File: config.mk
export PLATFORM = asap7
export DESIGN_NAME = load_store_unit
export DESIGN_NICKNAME = d
export VERILOG_FILES = /design/src/rtl/load_store_unit.sv
export SDC_FILE = /design/constraint.sdc
export NUM_CORES = 1
export LEC_CHECK = 0
export BUFFER_PORTS_ARGS = -buffer_cell BUFx4_ASAP7_75t_R
export CAP_MARGIN = 30
export CELL_PAD_IN_SITES_DETAIL_PLACEMENT = 0
export CELL_PAD_IN_SITES_GLOBAL_PLACEMENT = 1
export CORE_MARGIN = 1
export CORE_UTILIZATION = 30
export CORNER = TC
export CTS_BUF_LIST = BUFx16f_ASAP7_75t_R
export DETAILED_ROUTE_END_ITERATION = 6
export HOLD_SLACK_MARGIN = 10.0
export PLACE_DENSITY = 0.76
export SYNTH_ARGS = -nofsm -noshare
export SYNTH_HDL_FRONTEND = slang
export SYNTH_SLANG_ARGS = --single-unit
File: constraint.sdc
# times in ps, capacitances in fF
create_clock -name clk -period 230 [get_ports clk]
set_input_delay 23 -clock clk [delete_from_list [all_inputs] [get_ports clk]]
set_output_delay 23 -clock clk [all_outputs]
set_load 2 [all_outputs]
File: src/rtl/load_store_unit.sv
// ---------------------------------------------------------------------------
// load_store_unit
//
// Converts RV32I loads (LB/LH/LW/LBU/LHU) and stores (SB/SH/SW) from the
// core's memory stage into whole-word accesses on a word-addressed data
// memory.
// - Loads: select the byte lane(s), then sign- or zero-extend the result.
// - Sub-word stores: read-modify-write, because the memory only takes full
//   words.
// - Misaligned accesses and unsupported funct3 codes end with an error and
//   never touch memory.
//
// Optional feature: define LSU_BOUNDS_CHECK_EN to also reject any access
// whose word address + 3 reaches MEM_BYTES.
//
// Parameters:
//   MEM_BYTES   data memory size in bytes (bounds check only)
//
// Ports:
//   clk         clock, rising edge
//   rst         synchronous active-high reset
//   cpu_req     request strobe, sampled only in IDLE
//   cpu_we      1 = store, 0 = load
//   cpu_funct3  RV32I size/sign code
//   cpu_addr    byte address
//   cpu_wdata   store data (low byte/half used for SB/SH)
//   cpu_rdata   extended load result, held until the next successful load
//   cpu_done    one-cycle completion pulse
//   cpu_err     error flag, valid with cpu_done
//   busy        high whenever the unit is not IDLE
//   mem_addr    word-aligned memory address
//   mem_wdata   word to write
//   mem_we      word write enable
//   mem_rdata   combinational read data for mem_addr
// ---------------------------------------------------------------------------
module load_store_unit #(
    parameter int MEM_BYTES = 256
) (
    input  logic        clk,
    input  logic        rst,
    input  logic        cpu_req,
    input  logic        cpu_we,
    input  logic [2:0]  cpu_funct3,
    input  logic [31:0] cpu_addr,
    input  logic [31:0] cpu_wdata,
    output logic [31:0] cpu_rdata,
    output logic        cpu_done,
    output logic        cpu_err,
    output logic        busy,
    output logic [31:0] mem_addr,
    output logic [31:0] mem_wdata,
    output logic        mem_we,
    input  logic [31:0] mem_rdata
);

    typedef enum logic [2:0] {
        S_IDLE,
        S_LOAD,
        S_RMW_READ,
        S_WRITE,
        S_DONE
    } state_t;

    state_t      state_reg, state_next;

    logic [2:0]  funct3_reg;
    logic [31:0] addr_reg;
    // Only the low half of the store data is needed after acceptance:
    // a SW loads the merge register directly in IDLE.
    logic [15:0] wdata_reg;
    logic [31:0] merge_reg;
    logic        err_reg;
    logic [31:0] rdata_reg;

    // ------------------------------------------------------------------
    // Legality of the incoming request
    // ------------------------------------------------------------------
    logic legal_code;
    logic misaligned;
    logic out_of_range;
    logic illegal;

    always_comb begin
        legal_code = 1'b0;
        if (cpu_we) begin
            legal_code = (cpu_funct3 == 3'b000) || (cpu_funct3 == 3'b001) ||
                         (cpu_funct3 == 3'b010);
        end else begin
            legal_code = (cpu_funct3 == 3'b000) || (cpu_funct3 == 3'b001) ||
                         (cpu_funct3 == 3'b010) || (cpu_funct3 == 3'b100) ||
                         (cpu_funct3 == 3'b101);
        end
    end

    // funct3[1:0] encodes the size for every legal code, so it is enough to
    // test alignment here; illegal codes are rejected anyway.
    assign misaligned = ((cpu_funct3[1:0] == 2'b01) && cpu_addr[0]) ||
                        ((cpu_funct3[1:0] == 2'b10) && (cpu_addr[1:0] != 2'b00));

`ifdef LSU_BOUNDS_CHECK_EN
    // 33-bit sum so that addresses near 2^32 cannot wrap past the check.
    assign out_of_range = ({1'b0, cpu_addr[31:2], 2'b00} + 33'd3) >= 33'(MEM_BYTES);
`else
    assign out_of_range = 1'b0;
`endif

    assign illegal = !legal_code || misaligned || out_of_range;

    // ------------------------------------------------------------------
    // Load extraction and store merge
    // ------------------------------------------------------------------
    logic [7:0]  rd_lane [4];
    logic [31:0] merged_word;
    logic [7:0]  ld_byte;
    logic [15:0] ld_half;
    logic [31:0] ld_ext;

    genvar gi;
    generate
        for (gi = 0; gi < 4; gi++) begin : g_lane
            localparam logic [1:0] LANE = 2'(gi);
            logic lane_hit;

            assign rd_lane[gi] = mem_rdata[8*gi +: 8];

            // SH replaces the half picked by addr[1]; SB replaces one byte.
            assign lane_hit = funct3_reg[0] ? (addr_reg[1] == LANE[1])
                                            : (addr_reg[1:0] == LANE);

            assign merged_word[8*gi +: 8] =
                !lane_hit     ? rd_lane[gi] :
                funct3_reg[0] ? wdata_reg[8*(gi%2) +: 8] :
                                wdata_reg[7:0];
        end
    endgenerate

    assign ld_byte = rd_lane[addr_reg[1:0]];
    assign ld_half = addr_reg[1] ? mem_rdata[31:16] : mem_rdata[15:0];

    // funct3[2] set means unsigned (LBU/LHU).
    always_comb begin
        ld_ext = mem_rdata;
        case (funct3_reg[1:0])
            2'b00:   ld_ext = {{24{ld_byte[7] & ~funct3_reg[2]}}, ld_byte};
            2'b01:   ld_ext = {{16{ld_half[15] & ~funct3_reg[2]}}, ld_half};
            default: ld_ext = mem_rdata;
        endcase
    end

    // ------------------------------------------------------------------
    // FSM
    // ------------------------------------------------------------------
    always_ff @(posedge clk) begin
        if (rst) begin
            state_reg <= S_IDLE;
        end else begin
            state_reg <= state_next;
        end
    end

    always_comb begin
        state_next = state_reg;
        case (state_reg)
            S_IDLE: begin
                if (cpu_req) begin
                    if (illegal) begin
                        state_next = S_DONE;
                    end else if (!cpu_we) begin
                        state_next = S_LOAD;
                    end else if (cpu_funct3[1:0] == 2'b10) begin
                        state_next = S_WRITE;
                    end else begin
                        state_next = S_RMW_READ;
                    end
                end
            end
            S_LOAD:     state_next = S_DONE;
            S_RMW_READ: state_next = S_WRITE;
            S_WRITE:    state_next = S_DONE;
            S_DONE:     state_next = S_IDLE;
            default:    state_next = S_IDLE;
        endcase
    end

    // ------------------------------------------------------------------
    // Datapath registers
    // ------------------------------------------------------------------
    always_ff @(posedge clk) begin
        if (rst) begin
            funct3_reg <= 3'b000;
            addr_reg   <= 32'h0;
            wdata_reg  <= 16'h0;
            merge_reg  <= 32'h0;
            err_reg    <= 1'b0;
            rdata_reg  <= 32'h0;
        end else begin
            case (state_reg)
                S_IDLE: begin
                    if (cpu_req) begin
                        funct3_reg <= cpu_funct3;
                        addr_reg   <= cpu_addr;
                        wdata_reg  <= cpu_wdata[15:0];
                        err_reg    <= illegal;
                        if (!illegal && cpu_we && (cpu_funct3[1:0] == 2'b10)) begin
                            merge_reg <= cpu_wdata;
                        end
                    end
                end
                S_LOAD:     rdata_reg <= ld_ext;
                S_RMW_READ: merge_reg <= merged_word;
                default: ;
            endcase
        end
    end

    // ------------------------------------------------------------------
    // Outputs
    // ------------------------------------------------------------------
    // mem_addr follows the latched address, which only changes when a
    // request is accepted, so it naturally holds its value in IDLE.
    assign mem_addr  = {addr_reg[31:2], 2'b00};
    assign mem_wdata = merge_reg;
    // Gating with rst drops the write in the very cycle reset arrives.
    assign mem_we    = (state_reg == S_WRITE) && !rst;
    assign cpu_done  = (state_reg == S_DONE);
    assign cpu_err   = (state_reg == S_DONE) && err_reg;
    assign busy      = (state_reg != S_IDLE);
    assign cpu_rdata = rdata_reg;

endmodule

==> results.ini, run 1 <==
[global_routing]
grt_pass1_vias=8244
grt_overflow=0
grt_pass1_wl_mm=4.59
grt_max_degree=45
grt_usage_pct=8.43

[logic_synthesis]
synth_top_area_cell=DFFHQNx1
syn_inst=838
ys_seq_area_share_pct=32.4
synth.area.top_cells=DFFHQNx1 32%, OA211x2 15%, NAND2x1 7.8%, AO31x2 7.2%, BUFx2 6.5%
ys_async_sr_fraction_pct=0
ys_warn_count=1
ys_seq_elements=119
netlist_area_um2=107
synth_top_flop_cell=DFFHQNx1
synth.most_common_cell=OA211x2
synth_top_area_share_pct=32.4
syn_avg_cell_area_um2=0.128
synth_cell_type_count=26
synth_commonest_cells=142 x OA211x2, 120 x INVx1, 119 x DFFHQNx1

[placement]
hpwlAfterDp_mm=2.26
post-place-ws_ps=-9.48
port_buffers=200
gp_congestion=0.595

[timing]
max_clock_freq_mhz=4060
period_share_pct=107
rsz0062_at_grt=true
worst_slack_ps=-16.3
min_period_ps=246
slew_headroom_pct=74.6
clock_skew_ps=4.79
hold_viol_final=0
finalSetupViolCount=117
worst_slew_pin_slew_ps=81.3
slew_viol_final=0

[floorplanning]
core-area_um2=351
die-area_um2=437
rows=69
pin_count=203
die_h_um=20.9
die_width_um=20.9
start_util_pct=30.5

[critical_path]
slowest_stage=DFFHQNx1
worstPathArrival_ps=298
startpoint_type=flip-flop
endpoint_kind=flip-flop
slowest_delay_ps=57
path_cells=INVx2 -> OR3x2 -> BUFx10 -> AO221x1 -> OA211x2
path_max_fanout=31
critical_path_class=flip-flop to flip-flop
cp.required_ps=281

[final_layout]
layout-drive-gt1-share_pct=61.2
area_delta_synth_final_pct=36.2
finish.utilization_pct=41.6
diodes=0
final_nets=1179

[job]
cap_violations=0

[clock_network]
clock_latency_ps=60
clockBufferDepth=2
cts_root_buf=BUFx16f
clock_sinks=119
cts_tree=done
cts.reportedPaths.clkPinSlew_ps=13
h-tree-depth=4
cts_made_buffers=17

[drt]
routed_via_density=7.10
drc_errors=0
wirelength_mm=3.09
num_vias=8713
drt_iter0_markers=285
drt_pass1_iterations=4
antenna_left=0
routedWlPerCell_um=2.52

[outcome]
violations=negative setup slack
status=finished, violations left

[min_path]
min_path_type=input pin to flip-flop

[power]
vdd_ir_drop_max_mv=8.14
power_density_nw_per_um2=15300
leakagePower_uw=0.151

worst paths after layout:
| kind | startpoint | end | slack [ps] | cells past startpoint |
|---|---|---|---|---|
| max | state_reg[1]$_SDFFE_PP0P_ | cpu_rdata[22]$_SDFFE_PP0P_ | -16 | 5 |
| min | cpu_wdata[24] | mem_wdata[24]$_SDFFE_PP0P_ | 14 | 3 |
| max reg2reg | state_reg[1]$_SDFFE_PP0P_ | cpu_rdata[22]$_SDFFE_PP0P_ | -16 | 5 |
| min reg2reg | addr_reg[22]$_SDFFE_PP0P_ | addr_reg[22]$_SDFFE_PP0P_ | 83 | 2 |
placed cells by master, fill, tap and decap left out, types with 2 or more instances in the layout:
master	n
OR3x1	10
TIELOx1	2
AOI211x1	2
INVx5	3
AND2x2	24
NOR2x1	33
AND3x1	4
INVx1	120
OA21x2	57
AO21x1	14
AO31x2	33
BUFx3	31
AO211x2	27
DFFHQNx1	119
BUFx10	4
NAND2x2	12
BUFx2	53
AND2x4	2
INVx2	6
BUFx4	199
BUFx6f	25
AO222x2	2
BUFx12f	8
INVx6	2
OR4x1	2
BUFx16f	21
OR3x2	2
OA211x2	142
NAND2x1	84
BUFx4f	7
AO221x1	30
area by class of cell:
type | count | area, µm²
tap | 138 | 4.02
multi-input combinational | 486 | 59.5
clock inverter | 11 | 1.18
tie | 2 | 0.0875
sequential | 119 | 34.7
fill | 1649 | 205
inverter | 122 | 5.38
timing repair buffer | 328 | 34.5
clock buffer | 21 | 6.74
through the flow:
step | hold WS, ps | area [µm²] | power, µW | std cells | setup TNS (ps)
5_1_grt | 12.8 | 146 | 2280 | 1227 | -1803
3_5_place_dp | 62.7 | 130 | 1210 | 1124 | -401
3_3_place_gp | 61.8 | 130 | 1210 | 1124 | -285
4_1_cts | 11.8 | 145 | 2230 | 1223 | -1006
6_report | 14.1 | 146 | 2230 | 1227 | -989
2_1_floorplan | 42.4 | 108 | 1060 | 839 | -838
critical path: cells and delay by family, from the launching register on:
kind / cells / cell delay (ps)
buffers and inverters: 2 / 54
and+or+nand+nor: 1 / 47
AOI/OAI and AO/OA: 2 / 69
DFF: 1 / 57
logic make-up (layout without fill, tap and decap cells):
logic type             count (synthesis)  count (layout)  synth area share, %
AO/OA/AOI/OAI                        311             311                 40.2
buffers and inverters                232             482                 13.1
AND/OR/NAND/NOR                      175             175                 14.3
flip-flops                           119             119                 32.4
other                                  1               2               0.0408
repair_timing:
item	4_1_cts	5_1_grt
endpoints found under the hold margin	52	0
hold buffers	51	0
pin swaps	7	10
setup buffers	8	0
gates cloned	8	4
setup endpoints to repair	88	120
gates resized for setup	27	21
power by group:
part	total, µW	leakage [µW]	switching, µW	internal [µW]
logic	529	0.113	241	289
registers	713	0.0265	35.4	678
clock network	985	0.0119	340	645
per-layer routing:
layer,vias up,global-route usage (%),wire [µm]
M3,594,17.1,1490
M7,-,0,1
M6,2,0,0
M1,3371,-,-
M4,119,3.50,342
M2,4625,18.1,1140
M5,2,2.37,126
Power figures use the tool's default switching activity.
==> run 2, diff against run 1 <==
Settings changed: TNS_END_PERCENT set to 10.
==> results.ini, run 2 (same netlist as run 1, synthesis figures left out) <==
[timing]
period_share_pct=106
hold_slack_ps=13.1
slew_headroom_pct=63.4
clock_skew_ps=6.23
max_clock_freq_mhz=4100
min_period_ps=244
worst_slack_ps=-14.0
slew_viol_final=0
rsz0062_at_grt=true
finalSetupViolCount=112
worst_slew_pin_slew_ps=117
hold_viol_final=0
fin_tns_setup_ps=-894

[outcome]
violations=negative setup slack
status=finished, violations left

[global_routing]
grt_overflow=0
grt_pass1_vias=7950
grt_usage_pct=8.26
grt_max_degree=76
grt_pass1_wl_mm=4.46

[drt]
antenna_left=0
routedWlPerCell_um=2.55
wirelength_mm=3.10
num_vias=8703
drt_pass1_iterations=4
drc_errors=0
drt_iter0_markers=214
routed_via_density=7.15

[final_layout]
final_common_cell=BUFx4
layout-drive-gt1-share_pct=59.7
area_delta_synth_final_pct=34.6
layout_common_cells=197 x BUFx4, 142 x OA211x2, 120 x INVx1, 119 x DFFHQNx1, 95 x NAND2x1
n_fill_cell=1626
final_area_um2=144
final_nets=1170
diodes=0

[floorplanning]
pin_count=203
die_h_um=20.9
core-area_um2=351
die-area_um2=437
start_util_pct=30.5
die_width_um=20.9
rows=69

[placement]
port_buffers=200
postPlaceCellArea_um2=129
hpwlAfterDp_mm=2.21
post-place-ws_ps=-10.1
gp_congestion=0.577

[power]
p_total_uw=2250
leakagePower_uw=0.149
vdd_ir_drop_max_mv=7.45
power_density_nw_per_um2=15600

[critical_path]
cp.required_ps=280
startpoint_type=flip-flop
path_max_fanout=10
worstPathArrival_ps=294
critical_path_class=flip-flop to flip-flop
endpoint_kind=flip-flop

[clock_network]
cts_made_buffers=17
clock_sinks=119
cts_tree=done
clock_latency_ps=61
cts.reportedPaths.clkPinSlew_ps=12
h-tree-depth=4
cts_root_buf=BUFx16f
clockBufferDepth=2

[min_path]
min_path_type=input pin to flip-flop

[job]
cap_violations=0

==> run 2: cell types whose count changed in the layout (fill, tap and decap cells not counted), moves of 2 or more <==
cell,delta
NAND2x1,+11
NAND2x2,-11
BUFx3,-6
BUFx6f,+5
BUFx4f,-4
INVx5,-3
BUFx12f,-2
BUFx16f,+2
BUFx4,-2
==> run 2: power by group <==
group          switching, µW  leakage [µW]  internal (µW)  total [µW]
Combinational            238         0.110            284         522
Clock                    324        0.0123            691        1020
Sequential              33.5        0.0265            678         712
==> run 2: area by class of cell <==
type / count / area [µm²] / area share, %
tie cells: 2 / 0.0875 / 0.0606
inverters: 122 / 5.38 / 3.73
repair buffers: 319 / 33.5 / 23.2
well taps: 138 / 4.02 / 2.79
flip-flops and latches: 119 / 34.7 / 24.0
clock inverters: 8 / 0.539 / 0.374
multi-input cells: 486 / 58.8 / 40.7
clock buffers: 23 / 7.38 / 5.11
==> run 2: stage by stage <==
step | utilization, % | instances
2_1_floorplan | - | 839
3_3_place_gp | 36.8 | 1117
3_5_place_dp | 36.8 | 1117
4_1_cts | 40.4 | 1205
5_1_grt | 41.1 | 1217
6_report | 41.1 | 1217
==> run 2: worst max-delay path, stage by stage (launching register included) <==
cell and delay, ps:
DFFHQNx1 54, BUFx3 23, NAND2x1 13, OR3x2 41
BUFx6f 27, BUFx12f 24, BUFx3 20, OA211x2 30
==> run 2: what timing repair did <==
action                                 in CTS  in global routing
cloned                                      4                  9
endpoints found under the hold margin      52                  0
setup buffers                               2                  3
hold buffers                               51                  0
pin swaps                                  18                 25
gates resized for setup                    11                 35
setup endpoints to repair                 109                120
==> run 2: worst paths after layout <==
kind                                                    to                  startpoint  slack (ps)  cells past startpoint
worst min register to register  wdata_reg[10]$_SDFFE_PP0P_  wdata_reg[10]$_SDFFE_PP0P_          83                      2
worst min-delay path            mem_wdata[22]$_SDFFE_PP0P_               cpu_wdata[22]          13                      3
worst max-delay path              addr_reg[8]$_SDFFE_PP0P_   state_reg[2]$_SDFFE_PP0P_         -14                      7
worst max register to register    addr_reg[8]$_SDFFE_PP0P_   state_reg[2]$_SDFFE_PP0P_         -14                      7
==> run 2: per-layer routing <==
metal  wire, µm  vias up  track usage, %
M7            0        -               0
M6            0        0               0
M5          126        0            2.63
M4          312      115            3.42
M3         1470      617            16.1
M2         1190     4619            18.2
M1            -     3352               -
==> run 3, diff against run 2 <==
Settings changed: PLACE_DENSITY 0.76 to not set, PLACE_DENSITY_LB_ADDON set to 0.1.
==> results.ini, run 3 (same netlist as run 1, synthesis figures left out) <==
[power]
p_sw_uw=584
leakagePower_uw=0.148
p_clk_share_pct=41.8
vdd_ir_drop_max_mv=7.98
switching_share_pct=27.5
comb_power_share_pct=24.6
p_seq_share_pct=33.6
power_density_nw_per_um2=14700
intPower_uw=1540

[drt]
wl_m3_mm=1.59
wl_m4_um=264
drt_pass1_iterations=4
wirelength_mm=3.26
routedWlPerCell_um=2.67
routed_via_density=7.12
num_vias=8704
m2Wirelength_mm=1.30
antenna_left=0
drt_iter0_markers=173
drc_errors=0

[timing]
hold_slack_ps=14.5
slew_viol_final=0
hold_viol_final=0
worst_slack_ps=-21.4
min_period_ps=251
worst_slew_pin_slew_ps=120
rsz0062_at_grt=true
clock_skew_ps=5.18
finalSetupViolCount=115
max_clock_freq_mhz=3980
period_share_pct=109
slew_headroom_pct=62.6

[floorplanning]
pin_count=203
core-area_um2=351
die_width_um=20.9
start_util_pct=30.5
die-area_um2=437
rows=69
die_h_um=20.9

[placement]
port_buffers=200
placedCellCount=1123
gp_congestion=0.564
hpwlAfterDp_mm=2.32

[global_routing]
grt_max_degree=61
grt_overflow=0
grt_usage_pct=8.82
grt_pass1_wl_mm=4.69
grt_pass1_vias=8136

[final_layout]
finish.utilization_pct=41.0
area_delta_synth_final_pct=34.2
layout-drive-gt1-share_pct=60.2
n_fill_cell=1794
final_nets=1174
diodes=0
stdcell_count=1222
final_common_cell=BUFx4
layout_common_cells=197 x BUFx4, 142 x OA211x2, 121 x INVx1, 119 x DFFHQNx1, 92 x NAND2x1

[clock_network]
clock_latency_ps=60
h-tree-depth=4
cts_root_buf=BUFx16f
cts_tree=done
cts.reportedPaths.clkPinSlew_ps=11
clockBufferDepth=2
cts_made_buffers=17
clock_sinks=119

[critical_path]
endpoint_kind=flip-flop
startpoint_type=flip-flop
reg2reg_setup_slack_ps=-21
slowest_stage=DFFHQNx1
worstPathArrival_ps=304
slowest_delay_ps=57
path_max_fanout=32
path_cells=BUFx3 -> NAND2x2 -> OR3x1 -> BUFx6f -> OA211x2 -> AO31x2
critical_path_class=flip-flop to flip-flop
cp.required_ps=283

[outcome]
status=finished, violations left
violations=negative setup slack

[min_path]
min_path_type=input pin to flip-flop

[job]
cap_violations=0

## run 3: path summary, 6_finish.rpt
check	startpoint	end	cells past startpoint
max	state_reg[2]$_SDFFE_PP0P_	mem_wdata[2]$_SDFFE_PP0P_	6
min reg2reg	state_reg[2]$_SDFFE_PP0P_	state_reg[2]$_SDFFE_PP0P_	1
min	cpu_wdata[17]	mem_wdata[17]$_SDFFE_PP0P_	3
max reg2reg	state_reg[2]$_SDFFE_PP0P_	mem_wdata[2]$_SDFFE_PP0P_	6
## run 3: power groups by stage
stage	registers (µW)	clock network, µW	logic [µW]
final	713	886	523
after detailed placement	727	0	486
after global placement	727	0	487
after global routing	715	915	548
after CTS	713	894	511
after floorplan	721	0	331
## run 3: stage by stage
stage / TNS (ps) / power, µW / setup WS (ps) / instance area (µm²)
3_5_place_dp: -823 / 1210 / -13.1 / 130
2_1_floorplan: -1190 / 1050 / -12.7 / 107
3_3_place_gp: -608 / 1210 / -8.82 / 130
4_1_cts: -1106 / 2120 / -17.3 / 142
6_report: -1618 / 2120 / -21.4 / 144
5_1_grt: -2612 / 2180 / -30.1 / 144
## run 3: critical path, delay by kind of cell (launching register included)
family	cells	cell delay, ps
AO/OA/AOI/OAI	2	69
flip-flops	1	57
buffers and inverters	2	54
AND/OR/NAND/NOR	2	47
## run 3: routing by layer
metal | GRT usage, % | part of all wire [%] | up-vias
M4 | 3.16 | 8.1 | 118
M2 | 20.1 | 40 | 4746
M7 | 0 | 0 | -
M1 | - | - | 3361
M6 | 0 | 0 | 0
M3 | 17.5 | 49 | 479
M5 | 2.23 | 3.3 | 0
## run 3: timing repair
action,in CTS,in global routing
hold endpoints to repair,51,0
setup buffers,1,4
cloned,3,4
endpoints found under the setup margin,105,120
hold buffers,56,0
pin swaps,14,26
gates resized for setup,17,7
## run 3: cell type report
class | count | area (µm²) | area share, %
timing repair buffer | 323 | 33.9 | 23.6
tie | 2 | 0.0875 | 0.0608
clock inverter | 13 | 0.758 | 0.527
multi-input combinational | 486 | 59.0 | 41.0
sequential | 119 | 34.7 | 24.1
clock buffer | 19 | 6.09 | 4.23
tap | 138 | 4.02 | 2.80
inverter | 122 | 5.39 | 3.75
